===== config.mk =====
export PLATFORM = asap7
export DESIGN_NAME = mem_port_arbiter
export DESIGN_NICKNAME = d
export VERILOG_FILES = /design/src/rtl/mem_port_arbiter.sv
export SDC_FILE = /design/constraint.sdc
export NUM_CORES = 1
export LEC_CHECK = 0
export ABC_CLOCK_PERIOD_IN_PS = 190
export BUFFER_PORTS_ARGS = -buffer_cell BUFx2_ASAP7_75t_R
export CAP_MARGIN = 40
export CORE_AREA = 1 1 11.5 11.7
export CORNER = BC
export DETAILED_ROUTE_END_ITERATION = 8
export DIE_AREA = 0 0 12.5 12.7
export PLACE_DENSITY = 0.77
export SETUP_SLACK_MARGIN = 20.0
export SYNTH_ARGS = -nofsm -noshare
export SYNTH_HDL_FRONTEND = slang
export SYNTH_SLANG_ARGS = --single-unit

===== constraint.sdc =====
# times in ps, capacitances in fF
create_clock -name clk -period 190 [get_ports clk]
set_clock_uncertainty 20 [all_clocks]
set_input_delay 9.5 -clock clk [delete_from_list [all_inputs] [get_ports clk]]
set_output_delay 9.5 -clock clk [all_outputs]
set_load 5 [all_outputs]

===== src/rtl/mem_port_arbiter.sv =====
// Arbitrates one single-port memory between the I-fetch and D-stage ports.
// Optional round-robin tie-break is enabled with `define ARB_RR_EN.
module mem_port_arbiter #(
   parameter int LATENCY = 2
) (
   input  logic        clk,
   input  logic        rst,
   input  logic        i_req,
   input  logic [15:0] i_addr,
   output logic [15:0] i_rdata,
   output logic        i_done,
   output logic        i_stall,
   input  logic        d_req,
   input  logic        d_wr,
   input  logic [15:0] d_addr,
   input  logic [15:0] d_wdata,
   output logic [15:0] d_rdata,
   output logic        d_done,
   output logic        d_stall,
   input  logic        createdump,
   output logic        mem_enable,
   output logic        mem_wr,
   output logic [15:0] mem_addr,
   output logic [15:0] mem_data_in,
   input  logic [15:0] mem_data_out,
   output logic        mem_createdump
);

   localparam logic [1:0] IDLE = 2'd0;
   localparam logic [1:0] BUSY = 2'd1;
   localparam logic [1:0] RESP = 2'd2;

   logic [1:0]  state_q, state_d;
   logic [3:0]  cnt_q, cnt_d;
   logic        owner_q, owner_d;   // 1 = D owns the memory
   logic        wr_q, wr_d;
   logic [15:0] addr_q, addr_d;
   logic [15:0] wdata_q, wdata_d;
   logic [15:0] i_rdata_q, i_rdata_d;
   logic [15:0] d_rdata_q, d_rdata_d;
   logic        grant_d;            // 1 = D wins the IDLE sample

`ifdef ARB_RR_EN
   logic last_q, last_d;

   // On a tie the port that did not own the previous transaction wins.
   always_comb begin
      last_d  = last_q;
      grant_d = (i_req && d_req) ? ~last_q : d_req;
      if (state_q == IDLE && (i_req || d_req)) last_d = grant_d;
   end

   always_ff @(posedge clk or negedge rst) begin
      if (!rst) last_q <= 1'b0;
      else      last_q <= last_d;
   end
`else
   assign grant_d = d_req;
`endif

   always_comb begin
      state_d   = state_q;
      cnt_d     = cnt_q;
      owner_d   = owner_q;
      wr_d      = wr_q;
      addr_d    = addr_q;
      wdata_d   = wdata_q;
      i_rdata_d = i_rdata_q;
      d_rdata_d = d_rdata_q;
      case (state_q)
         IDLE: begin
            if (i_req || d_req) begin
               owner_d = grant_d;
               addr_d  = grant_d ? d_addr : i_addr;
               wr_d    = grant_d & d_wr;
               wdata_d = grant_d ? d_wdata : 16'h0000;
               cnt_d   = 4'(LATENCY - 1);
               state_d = BUSY;
            end
         end
         BUSY: begin
            if (cnt_q != 4'd0) begin
               cnt_d = cnt_q - 4'd1;
            end else begin
               state_d = RESP;
               if (owner_q) d_rdata_d = wr_q ? 16'h0000 : mem_data_out;
               else         i_rdata_d = mem_data_out;
            end
         end
         RESP:    state_d = IDLE;
         default: state_d = IDLE;
      endcase
   end

   always_ff @(posedge clk or negedge rst) begin
      if (!rst) begin
         state_q   <= IDLE;
         cnt_q     <= 4'd0;
         owner_q   <= 1'b0;
         wr_q      <= 1'b0;
         addr_q    <= 16'h0000;
         wdata_q   <= 16'h0000;
         i_rdata_q <= 16'h0000;
         d_rdata_q <= 16'h0000;
      end else begin
         state_q   <= state_d;
         cnt_q     <= cnt_d;
         owner_q   <= owner_d;
         wr_q      <= wr_d;
         addr_q    <= addr_d;
         wdata_q   <= wdata_d;
         i_rdata_q <= i_rdata_d;
         d_rdata_q <= d_rdata_d;
      end
   end

   // Write strobe only on the final BUSY cycle so each write lands once.
   assign mem_enable     = (state_q == BUSY);
   assign mem_wr         = mem_enable & wr_q & (cnt_q == 4'd0);
   assign mem_addr       = addr_q;
   assign mem_data_in    = wdata_q;
   assign mem_createdump = createdump;

   assign i_done  = (state_q == RESP) & ~owner_q;
   assign d_done  = (state_q == RESP) &  owner_q;
   assign i_rdata = i_rdata_q;
   assign d_rdata = d_rdata_q;
   assign i_stall = i_req & ~i_done;
   assign d_stall = d_req & ~d_done;

endmodule


# Word level (Yosys, flattened, before mapping)

Cells that the tools add are included.

Register bits: 72
Bits of input ports: 70
Output and inout port bits: 71
Word-level logic and storage cells: 44

Add/subtract/negate cells: 1
Equal/unequal tests: 5
Muxes and demuxes: 9
Bitwise gates (word level): 11
Reduce and logical (&&, ||, !) cells: 10

Operator list:

| kind                                                                    | count |
|---|---|
| 16-bit two-way mux                                                      | 3 |
| 3-bit AND reduction                                                     | 3 |
| 4-bit two-way mux                                                       | 2 |
| 4-bit case mux with 2 select lines                                      | 1 |
| 1-bit bitwise AND                                                       | 7 |
| 4-bit logical NOT                                                       | 1 |
| 2-bit two-way mux                                                       | 2 |
| 2-bit inequality test, second input constant                            | 2 |
| 1-bit inverter                                                          | 4 |
| 2-bit case mux with 2 select lines                                      | 1 |
| 2-bit AND reduction                                                     | 2 |
| 4-bit nonzero test                                                      | 1 |
| 4-bit by 1-bit subtractor with 4-bit output, second input constant      | 1 |
| 2-bit by 1-bit == test with 1-bit output, second input constant         | 1 |
| 2-bit == test, second input constant                                    | 1 |
| 2-bit logical NOT                                                       | 1 |
| 2-bit by 1-bit inequality test with 1-bit output, second input constant | 1 |
| 2-bit nonzero test                                                      | 1 |
| 1-bit logical OR                                                        | 1 |

# Depth between registers and ports, before layout

Gate-level depths: netlist of the first run.

Depth in word-level cells: 4
Gate-level depth with buffers: 6
Mapped depth without buffers: 5

# Least setup slack after synthesis of the first run

OpenSTA, ideal clock, no wires.

Path type: register to register
Start: register cnt_q[2]
End: register d_rdata_q[5] (netlist: d_rdata[5])
Setup time: 14.7 ps
Arrival: 174.0 ps
Required time: 155.3 ps
Path slack: -18.6 ps
Cell stages (with the launch flop): 6
Path buffers: 1
Period minus slack after synthesis: 208.6 ps
Path through: DFFASRHQNx1 AND4x2 AND4x2 BUFx6f AND3x1 AO21x2

Cells in the longest elaborated chain, start to end: 3

Ends and longest elaborated chain:

| what                          | line | RTL |
|---|---|---|
| start, declared               | 34   | `logic [3:0] cnt_q, cnt_d;` |
| start signal, assigned        | 107  | `cnt_q <= cnt_d;` |
| 4-bit nonzero test            | 82   | `if (cnt_q != 4'd0) begin` |
| 1-bit inverter (no line)      | n/a  |  |
| 3-bit AND reduction (no line) | n/a  |  |
| end signal, assigned          | 113  | `d_rdata_q <= d_rdata_d;` |
| end, declared                 | 40   | `logic [15:0] d_rdata_q, d_rdata_d;` |

No other way between the ends.
A chain may end at the register's enable or synchronous reset.

# Worst setup path after layout of the first run

Start: register cnt_q[1]
End: output port mem_wr

Cells in the longest elaborated chain, start to end: 2

Ends and longest elaborated chain:

| what              | line | RTL |
|---|---|---|
| 4-bit logical NOT | 119  | `assign mem_wr = mem_enable & wr_q & (cnt_q == 4'd0);` |
| 1-bit bitwise AND | 119  |  |
| end, declared     | 22   | `output logic mem_wr,` |

No other way between the ends.

==> out/results.ini, run 1 <==
[detailed_routing]
routedWlPerCell_um = 1.924
drt-m2-wl_um = 494
detail_route.drc_violations = 0
routed-via-count = 5577
drt-initial-drc-count = 142
route.m3.wl_um = 966
avgViaCountPerCell = 6.029
postRouteAntennaNets = 0
maxUsedRoutingLayer = M5
route.final.wire_length_mm = 1.780
dr_wl_m4_um = 222
drtPass1Iterations = 4

[placement]
placedInstanceArea_um2 = 64.63
dpl.hpwl_um = 824.9
placedCellCount = 629
place.gp.congestion = 0.5386
io_buffers = 138

[yosys]
asyncSetResetFlopFracSynth_pct = 100.0
netlist_area_um2 = 49.21
netlist_top_cells_area = DFFASRHQNx1 (55%), INVx1 (8.1%), OA211x2 (4.7%)
synth.ff_latch_count = 72
synth.distinct_cells = 22
seq_area_frac_synth_pct = 55.47
post_synth_most_frequent_cells = INVx1 (91), DFFASRHQNx1 (72), AO21x1 (22)
dominantRegCellSynth = DFFASRHQNx1
synth_cells = 344
yosys_top_cell_area_share_pct = 55.47
biggest_area_consumer_among_synthesized_cells = DFFASRHQNx1
yosys.cell_count.top_type = INVx1
yosys_warnings = 1
synth_area_per_cell_um2 = 0.1430

[setup_path]
critical-path-top-delay-family = simple AND/OR/NAND/NOR gates
criticalPathCategory = reg -> out
worst-endpoint-required_ps = 161
cpMaxStageDelayCell = DFFASRHQNx1
worstSetupStartpointType = register
cp_max_fo = 2
max_stage_delay_ps = 47
crit_chain = AND4x2, BUFx6f, AND3x1, AND2x2, BUFx6f
cp-end-kind = output pin
critPathBufInv = 2
timing.critical_path.mode_cell = BUFx6f
crit_arrival_ps = 188

[final_layout]
final_instance_count_excl_fillers = 925
design.final.nets = 912
n_fill_cell = 382
antenna-diode-count = 0
final_area_um2 = 90.16
final_layout_size_suffix_gt1_share_pct = 60.45
area_growth_syn_to_layout_pct = 83.23

[status]
status = finished with violations
violations_in_the_final_reports = negative setup slack

[global_route]
grt_pass1_wl_mm = 2.265
global_route.usage.total_pct = 11.05
vias_in_the_first_global_route = 4791
largest_net_degree_at_the_start_of_global_routing = 38
final_global_route_overflow_total = 0

[timing]
max_slew.worst_pin.slew_ps = 83.23
final_max_slew_viol_count = 0
post-route-min-period_ps = 217.3
hold_ws_ps = 2.076
smallest_setup_slack_after_layout_ps = -27.33
setup_viol_count_final = 74
rsz_0062_raised_after_global_routing = yes
fmaxAchievable_ghz = 4.601
hold_viol = 0
final.period_utilization_pct = 114.4
slew-limit-headroom_pct = 73.99

[floorplan]
start_util_pct = 44.84
fp.dieW_um = 12.50
row_count = 39
design.portCount = 141
die_area_um2 = 158.8
fp.coreArea_um2 = 109.7
die_y_um = 12.70

[clock_network]
clk_pin_slew_worst_paths_ps = 27
numCtsBuffers = 9
clock-root-buffer = BUFx2
cts_tree = built
clock_net_sink_count = 72
worst_skew_pair.late_latency_ps = 46
clockBufferDepth = 2
cts.htree.levels = 3

[power_and_ir_drop]
switching_power_as_a_share_of_total_power_pct = 42.06
vdd.ir_drop.worst_v = 0.02233
design_power_total_mw = 3.811
power.sequential.fraction_pct = 29.3
comb_power_share_pct = 59.0
power_switching_mw = 1.603
pwr_density_cell_nw_per_um2 = 42270
clockPowerShare_pct = 11.7
p_int_mw = 2.208
p_leak_nw = 46.84

[flow_run]
maxCapViolCount = 0

[worst_hold_path]
hold_path_class = in -> async

cell type report:
cell class / instances / area (µm²) / area share [%]
Timing Repair Buffer: 433 / 33.80 / 37.48
Sequential cell: 72 / 27.29 / 30.27
Multi-Input combinational cell: 162 / 17.54 / 19.45
Inverter: 92 / 4.155 / 4.609
Tie cell: 72 / 3.149 / 3.493
Tap cell: 78 / 2.274 / 2.523
Clock buffer: 16 / 1.954 / 2.167
layout by cell type (no fill, tap or decap), drive strengths merged:
cell       instances
AND2               4
AND3              19
AND4               3
AO21              32
AO32              18
AOI21             17
BUF              449
DFFASRHQN         72
INV               92
NAND2             19
NOR2              18
OA21               2
OA211             23
OAI21              6
OR4                1
TIEHI             72
power by group through the flow:
| stage | clock [mW] | combinational (mW) | sequential (mW) |
|---|---|---|---|
| floorplan | 0 | 1.33 | 1.09 |
| detailed placement | 0 | 1.73 | 1.11 |
| global route | 0.465 | 2.32 | 1.13 |
| finish | 0.447 | 2.25 | 1.12 |
| CTS | 0.443 | 2.10 | 1.09 |
| global placement | 0 | 1.71 | 1.10 |
sequential cells by signal, summed over array words and instances, names as in the netlist:
signal	flops
d_rdata	16
i_rdata	16
mem_addr	16
mem_data_in	16
cnt_q	4
state_q	2
owner_q	1
wr_q	1
layer usage:
layer  vias to the layer above  GRT usage, %
M4                         108         4.746
M2                        2888         22.46
M7                           -             0
M5                           0         3.658
M1                        2033             -
M3                         548         23.29
M6                           0             0
cell families (layout without fill, tap and decap cells):
kind of cell | count (synthesis) | count (layout) | synth area share [%]
compound gates | 94 | 98 | 20.62
other cells | 1 | 72 | 0.08889
buf+inv | 113 | 541 | 12.24
flops | 72 | 72 | 55.47
simple gates | 64 | 64 | 11.59
worst paths after layout:
path                       slack, ps         endpoint            start  depth (start not counted)
max                              -27           mem_wr         cnt_q[1]                          5
min                                2         cnt_q[1]              rst                          6
max reg2reg                      -24      mem_addr[1]       state_q[1]                          8
min reg2reg                       20     mem_addr[13]     mem_addr[13]                          1
max in group asynchronous        112  mem_data_in[15]              rst                          6
min in group clk                   3       i_rdata[0]  mem_data_out[0]                          6
worst reg2reg max path, stage by stage, from the launching register on:
cell	delay [ps]
DFFASRHQNx1	50
BUFx3	21
BUFx6f	14
BUFx6f	12
AND2x4	16
OAI21x1	19
BUFx3	21
BUFx6f	16
AOI21x1	12
through the flow:
| step | util [%] | TNS, ps | worst slack [ps] |
|---|---|---|---|
| floorplan | - | -206.3 | -18.16 |
| global placement | 58.89 | 0 | 0.9057 |
| detailed placement | 58.89 | -0.4438 | -0.4438 |
| CTS | 73.67 | -478.6 | -24.39 |
| global route | 82.16 | -1102 | -33.61 |
| finish | 82.16 | -901.7 | -27.33 |
repair_timing:
action                     in CTS  in global routing
hold endpoints to repair      143                 44
resized for setup              58                 15
cloned                         12                  0
hold buffers                  137                115
setup endpoints to repair      77                 77
setup buffers                  14                  2
pin swaps                      43                  6
No activity file was read; power rests on OpenSTA's default activity.
==> run 2: changes to the inputs <==
Settings changed: MAX_ROUTING_LAYER set to M5.
==> run 2 against run 1 <==
Against the previous run: the flow still finishes with violations (negative setup slack); global-route usage rose by 2.9 points; cell count fell by 0.86%; first-iteration DRC count fell by 38%; worst setup slack improved by 2.1 ps; flip-flop and latch count did not move; via count fell by 1.6%; core utilization fell by 1.5 points; hold slack got worse by 0.13 ps; count of clock-buffer cells in the layout did not move; sequential share of layout area rose by 0.55 points; register-to-register slack improved by 3 ps.
==> out/results.ini, run 2 (synthesized netlist as in run 1, its figures left out) <==
[floorplan]
die_y_um = 12.70  ; unchanged
fp.dieW_um = 12.50  ; unchanged
design.portCount = 141  ; unchanged
fp.coreArea_um2 = 109.7  ; unchanged
row_count = 39  ; unchanged
die_area_um2 = 158.8  ; unchanged
start_util_pct = 44.84  ; unchanged

[detailed_routing]
drt-m2-wl_um = 473  ; was 494 µm
route.final.wire_length_mm = 1.749  ; was 1.780 mm
drt-initial-drc-count = 88  ; was 142
route.m3.wl_um = 940  ; was 966 µm
avgViaCountPerCell = 5.984  ; was 6.029
postRouteAntennaNets = 0  ; unchanged
routed-via-count = 5487  ; was 5577
routedWlPerCell_um = 1.907  ; was 1.924 µm
dr_wl_m4_um = 225  ; was 222 µm
drtPass1Iterations = 4  ; unchanged
detail_route.drc_violations = 0  ; unchanged

[setup_path]
worst-endpoint-required_ps = 161  ; about the same
cp_max_fo = 2  ; unchanged
criticalPathCategory = reg -> out  ; unchanged
timing.reg2reg.setup_slack_ps = -21  ; was -24 ps
worstSetupStartpointType = register  ; unchanged
cp-end-kind = output pin  ; unchanged
crit_arrival_ps = 186  ; was 188 ps

[placement]
dp_slack_ps = -1.509  ; was -0.4438 ps
place.gp.congestion = 0.5736  ; was 0.5386
dpl.hpwl_um = 837.6  ; was 824.9 µm
io_buffers = 138  ; unchanged

[timing]
setup_tns_ps = -835.2  ; was -901.7 ps
max_slew.worst_pin.slew_ps = 86.55  ; was 83.23 ps
fmaxAchievable_ghz = 4.645  ; was 4.601 GHz
final.period_utilization_pct = 113.3  ; was 114.4%
smallest_setup_slack_after_layout_ps = -25.27  ; was -27.33 ps
hold_viol = 0  ; unchanged
final_max_slew_viol_count = 0  ; unchanged
post-route-min-period_ps = 215.3  ; was 217.3 ps
setup_viol_count_final = 72  ; was 74
slew-limit-headroom_pct = 72.95  ; was 73.99%
hold_ws_ps = 1.947  ; was 2.076 ps
rsz_0062_raised_after_global_routing = yes  ; unchanged

[final_layout]
layout.core_utilization_pct = 80.68  ; was 82.16%
sequential_cell_area_um2 = 27.29  ; unchanged
final_cell_mix = BUFx2 (391), INVx1 (89), DFFASRHQNx1 (72), TIEHIx1 (72), BUFx3 (29)  ; was BUFx2 (394), INVx1 (88), DFFASRHQNx1 (72), TIEHIx1 (72), BUFx3 (25)
n_fill_cell = 369  ; was 382
area_growth_syn_to_layout_pct = 79.94  ; was 83.23%
multiInputGateArea_um2 = 17.15  ; was 17.54 µm²
antenna-diode-count = 0  ; unchanged
mostFrequentLayoutCell = BUFx2  ; unchanged
final_layout_size_suffix_gt1_share_pct = 59.59  ; was 60.45%
design.final.nets = 904  ; was 912

[clock_network]
clock_net_sink_count = 72  ; unchanged
cts_tree = built  ; unchanged
clk_pin_slew_worst_paths_ps = 28  ; was 27 ps
clock-root-buffer = BUFx2  ; unchanged
numCtsBuffers = 9  ; unchanged
cts.htree.levels = 3  ; unchanged
clockBufferDepth = 2  ; unchanged
worst_skew_pair.late_latency_ps = 46  ; about the same

[power_and_ir_drop]
design_power_total_mw = 3.705  ; was 3.811 mW
p_leak_nw = 45.12  ; was 46.84 nW
pwr_density_cell_nw_per_um2 = 41850  ; was 42270 nW/µm²
vdd.ir_drop.worst_v = 0.02093  ; was 0.02233 V

[global_route]
grt_pass1_wl_mm = 2.196  ; was 2.265 mm
final_global_route_overflow_total = 0  ; unchanged
vias_in_the_first_global_route = 4631  ; was 4791
largest_net_degree_at_the_start_of_global_routing = 38  ; unchanged
global_route.usage.total_pct = 13.98  ; was 11.05%

[worst_hold_path]
hold_path_class = in -> reg  ; was in -> async

[status]
violations_in_the_final_reports = negative setup slack  ; unchanged
status = finished with violations  ; unchanged

[flow_run]
maxCapViolCount = 0  ; unchanged

==> run 2: cell types whose count changed in the layout (fill, tap and decap cells not counted), sizes merged <==
cell,before,now
BUF,449,441
==> run 2: worst paths after layout <==
check	start	cells past startpoint	end
worst max-delay path	cnt_q[1]	5	mem_wr
worst min-delay path	i_addr[11]	7	mem_addr[11]
worst max register to register	state_q[1]	8	mem_addr[1]
worst min register to register	mem_addr[13]	1	mem_addr[13]
max in group asynchronous	rst	8	mem_data_in[12]
min in group asynchronous	rst	7	mem_data_in[11]
==> run 2: what timing repair did <==
action                     4_1_cts  5_1_grt
pin swaps                       41        3
hold buffers                   136      113
gates resized for setup         44        7
setup endpoints to repair       77       77
hold endpoints to repair       143       40
setup buffers                   10        1
gates cloned                    12        0
==> run 2: layout make-up <==
type | count | share of cell area [%]
Timing Repair Buffer | 425 | 36.84
Sequential cell | 72 | 30.83
Multi-Input combinational cell | 162 | 19.36
Inverter | 92 | 4.644
Tie cell | 72 | 3.557
Tap cell | 78 | 2.569
Clock buffer | 16 | 2.206
==> run 2: metrics by stage <==
step	area, µm²	cells
final	88.54	917
after global routing	88.54	917
after CTS	79.85	803
after detailed placement	64.63	629
after global placement	64.63	629
after floorplan	52.75	415
==> run 2: critical path, cell delays in order (launching register included) <==
cell and delay, ps:
DFFASRHQNx1 46, AND4x2 29, BUFx6f 13, AND3x1 20
AND2x2 16, BUFx6f 13
==> run 2: where the power goes <==
part	internal, mW	switching [mW]	total (mW)	leakage (nW)
Clock	0.246	0.198	0.445	1.58
Sequential	0.933	0.181	1.11	8.24
Combinational	0.956	1.19	2.15	35.3
Total	2.14	1.57	3.71	45.1
==> run 2: layer usage <==
layer / track usage, % / vias to the layer above / part of all wire, %
M2: 22.20 / 2825 / 27
M4: 3.489 / 129 / 13
M6: - / 0 / 0
M3: 23.04 / 516 / 54
M5: 3.606 / 0 / 6.3
M7: - / - / 0
M1: - / 2017 / -
==> run 3: changes to the inputs <==
--- a/constraint.sdc
+++ b/constraint.sdc
@@ -4,3 +4,3 @@
 set_input_delay 9.5 -clock clk [delete_from_list [all_inputs] [get_ports clk]]
 set_output_delay 9.5 -clock clk [all_outputs]
-set_load 5 [all_outputs]
+set_load 0.5 [all_outputs]
==> run 3 against run 2 <==
Against the previous run: the run still ends with negative setup slack unresolved; core utilization up 0.64 points; global-route usage up 0.094 points; hold slack worse by 0.78 ps; combinational power shrank 18%; total power is 12% lower; critical path depth unchanged.
==> out/results.ini, run 3 (synthesized netlist as in run 1, its figures left out) <==
[detailed_routing]
drt-m2-wl_um = 491  ; was 473 µm
drt-initial-drc-count = 139  ; was 88
drtPass1Iterations = 4  ; unchanged
detail_route.drc_violations = 0  ; unchanged
postRouteAntennaNets = 0  ; unchanged
dr_wl_m4_um = 226  ; was 225 µm
routedWlPerCell_um = 1.921  ; was 1.907 µm
routed-via-count = 5515  ; was 5487
route.m3.wl_um = 966  ; was 940 µm
route.final.wire_length_mm = 1.785  ; was 1.749 mm
avgViaCountPerCell = 5.936  ; was 5.984

[placement]
io_buffers = 138  ; unchanged
dpl.hpwl_um = 823.6  ; was 837.6 µm
dp_slack_ps = 3.708  ; was -1.509 ps
place.gp.congestion = 0.5632  ; was 0.5736

[setup_path]
crit_arrival_ps = 185  ; was 186 ps
cp-end-kind = output pin  ; unchanged
worstReg2RegStart = cnt_q[3]  ; was state_q[1]
worstSetupStartpointType = register  ; unchanged
cp_max_fo = 2  ; unchanged
timing.critical_path.from = cnt_q[3]  ; was cnt_q[1]
timing.reg2reg.setup_slack_ps = -14  ; was -21 ps
rr_endpoint = d_rdata[7]  ; was mem_addr[1]
cpMaxStageDelayCell = DFFASRHQNx1  ; unchanged
max_stage_delay_ps = 46  ; about the same
criticalPathCategory = reg -> out  ; unchanged
critPathBufInv = 2  ; unchanged
critical-path-top-delay-family = simple AND/OR/NAND/NOR gates  ; unchanged
worst-r2r-cell-count = 6  ; was 8
worst-endpoint-required_ps = 161  ; about the same
timing.critical_path.to = mem_wr  ; unchanged
crit_chain = AND4x2, BUFx6f, AND3x1, AND2x2, BUFx3  ; was AND4x2, BUFx6f, AND3x1, AND2x2, BUFx6f
worstSetupPathDepth = 5  ; unchanged

[floorplan]
row_count = 39  ; unchanged
fp.coreArea_um2 = 109.7  ; unchanged
start_util_pct = 44.84  ; unchanged
die_area_um2 = 158.8  ; unchanged
design.portCount = 141  ; unchanged
fp.dieW_um = 12.50  ; unchanged
die_y_um = 12.70  ; unchanged

[clock_network]
cts.htree.levels = 3  ; unchanged
clockBufferDepth = 2  ; unchanged
clock_net_sink_count = 72  ; unchanged
numCtsBuffers = 9  ; unchanged
worst_skew_pair.late_latency_ps = 47  ; was 46 ps
clock-root-buffer = BUFx2  ; unchanged
cts_tree = built  ; unchanged
clk_pin_slew_worst_paths_ps = 29  ; was 28 ps

[timing]
smallest_setup_slack_after_layout_ps = -24.72  ; was -25.27 ps
hold_viol = 0  ; unchanged
fmaxAchievable_ghz = 4.657  ; was 4.645 GHz
setup_viol_count_final = 56  ; was 72
post-route-min-period_ps = 214.7  ; was 215.3 ps
setup_tns_ps = -577.1  ; was -835.2 ps
max_slew.worst_pin.slew_ps = 92.63  ; was 86.55 ps
slew-limit-headroom_pct = 71.05  ; was 72.95%
final_max_slew_viol_count = 0  ; unchanged
rsz_0062_raised_after_global_routing = yes  ; unchanged
final.period_utilization_pct = 113.0  ; was 113.3%

[status]
violations_in_the_final_reports = negative setup slack  ; unchanged
status = finished with violations  ; unchanged

[final_layout]
mostFrequentLayoutCell = BUFx2  ; unchanged
sequential_cell_area_um2 = 27.29  ; unchanged
multiInputGateArea_um2 = 16.90  ; was 17.15 µm²
area_growth_syn_to_layout_pct = 81.36  ; was 79.94%
antenna-diode-count = 0  ; unchanged
n_fill_cell = 383  ; was 369
final_cell_mix = BUFx2 (403), INVx1 (89), DFFASRHQNx1 (72), TIEHIx1 (72), BUFx3 (30)  ; was BUFx2 (391), INVx1 (89), DFFASRHQNx1 (72), TIEHIx1 (72), BUFx3 (29)
design.final.nets = 916  ; was 904
final_layout_size_suffix_gt1_share_pct = 60.05  ; was 59.59%
layout.core_utilization_pct = 81.32  ; was 80.68%

[worst_hold_path]
hold_path_class = in -> reg  ; unchanged

[power_and_ir_drop]
pwr_density_cell_nw_per_um2 = 36670  ; was 41850 nW/µm²
vdd.ir_drop.worst_v = 0.01657  ; was 0.02093 V
p_leak_nw = 45.39  ; was 45.12 nW

[global_route]
vias_in_the_first_global_route = 4688  ; was 4631
global_route.usage.total_pct = 14.08  ; was 13.98%
largest_net_degree_at_the_start_of_global_routing = 38  ; unchanged
final_global_route_overflow_total = 0  ; unchanged
grt_pass1_wl_mm = 2.206  ; was 2.196 mm

[flow_run]
maxCapViolCount = 0  ; unchanged

==> run 3: changes by cell type in the layout (fill, tap and decap cells not counted), moves of 2 or more <==
cell / delta
AND3x4: +2
NOR2x1: +3
BUFx6f: +4
OA211x2: -3
NOR2x2: -3
BUFx2: +12
==> run 3: worst min-delay path by stage <==
stage,startpoint,to,depth (start not counted)
floorplan,rst,cnt_q[0],0
global placement,createdump,mem_createdump,0
CTS,d_addr[0],mem_addr[0],4
global route,d_wdata[0],mem_data_in[0],6
detailed placement,createdump,mem_createdump,0
finish,d_wdata[0],mem_data_in[0],6
==> run 3: final cells by class <==
| class | count | share of cell area [%] |
|---|---|---|
| repair buffers | 440 | 37.90 |
| inverters | 92 | 4.607 |
| flip-flops and latches | 72 | 30.58 |
| well taps | 78 | 2.549 |
| multi-input cells | 159 | 18.93 |
| clock buffers | 15 | 1.813 |
| tie cells | 72 | 3.529 |
| clock inverters | 1 | 0.08169 |
==> run 3: power by group <==
part / leakage [nW] / internal [mW] / switching (mW)
Combinational: 35.9 / 0.974 / 0.790
Clock: 1.29 / 0.197 / 0.205
Sequential: 8.24 / 0.933 / 0.175
==> run 3: worst reg2reg max path: stages (launching register included) <==
cell         delay (ps)
DFFASRHQNx1          46
AND4x2               30
BUFx3                15
AND4x2               31
BUFx6f               17
AND3x1               21
AO21x2               12
==> run 3: layer usage <==
layer / track usage (%) / share of wire (%) / vias up
M5: 3.761 / 5.7 / 0
M7: - / 0 / -
M6: - / 0 / 0
M3: 22.81 / 54 / 536
M4: 3.720 / 13 / 106
M1: - / - / 2032
M2: 22.51 / 28 / 2841
==> run 3: stage by stage <==
| step | cells | power, mW | hold WS [ps] | cell area, µm² |
|---|---|---|---|---|
| 2_1_floorplan | 415 | 2.007 | -27.40 | 52.74 |
| 3_3_place_gp | 629 | 2.409 | -0.9881 | 64.79 |
| 3_5_place_dp | 629 | 2.429 | -0.9881 | 64.79 |
| 4_1_cts | 806 | 3.109 | -34.32 | 79.91 |
| 5_1_grt | 929 | 3.369 | 0.1470 | 89.24 |
| 6_report | 929 | 3.273 | 1.164 | 89.24 |
==> run 3: timing repair <==
| action | in CTS | in global routing |
|---|---|---|
| hold endpoints to repair | 142 | 43 |
| cloned | 8 | 0 |
| hold buffers | 137 | 122 |
| endpoints found under the setup margin | 76 | 76 |
| setup buffers | 16 | 1 |
| pin swaps | 36 | 4 |
| resized for setup | 39 | 6 |
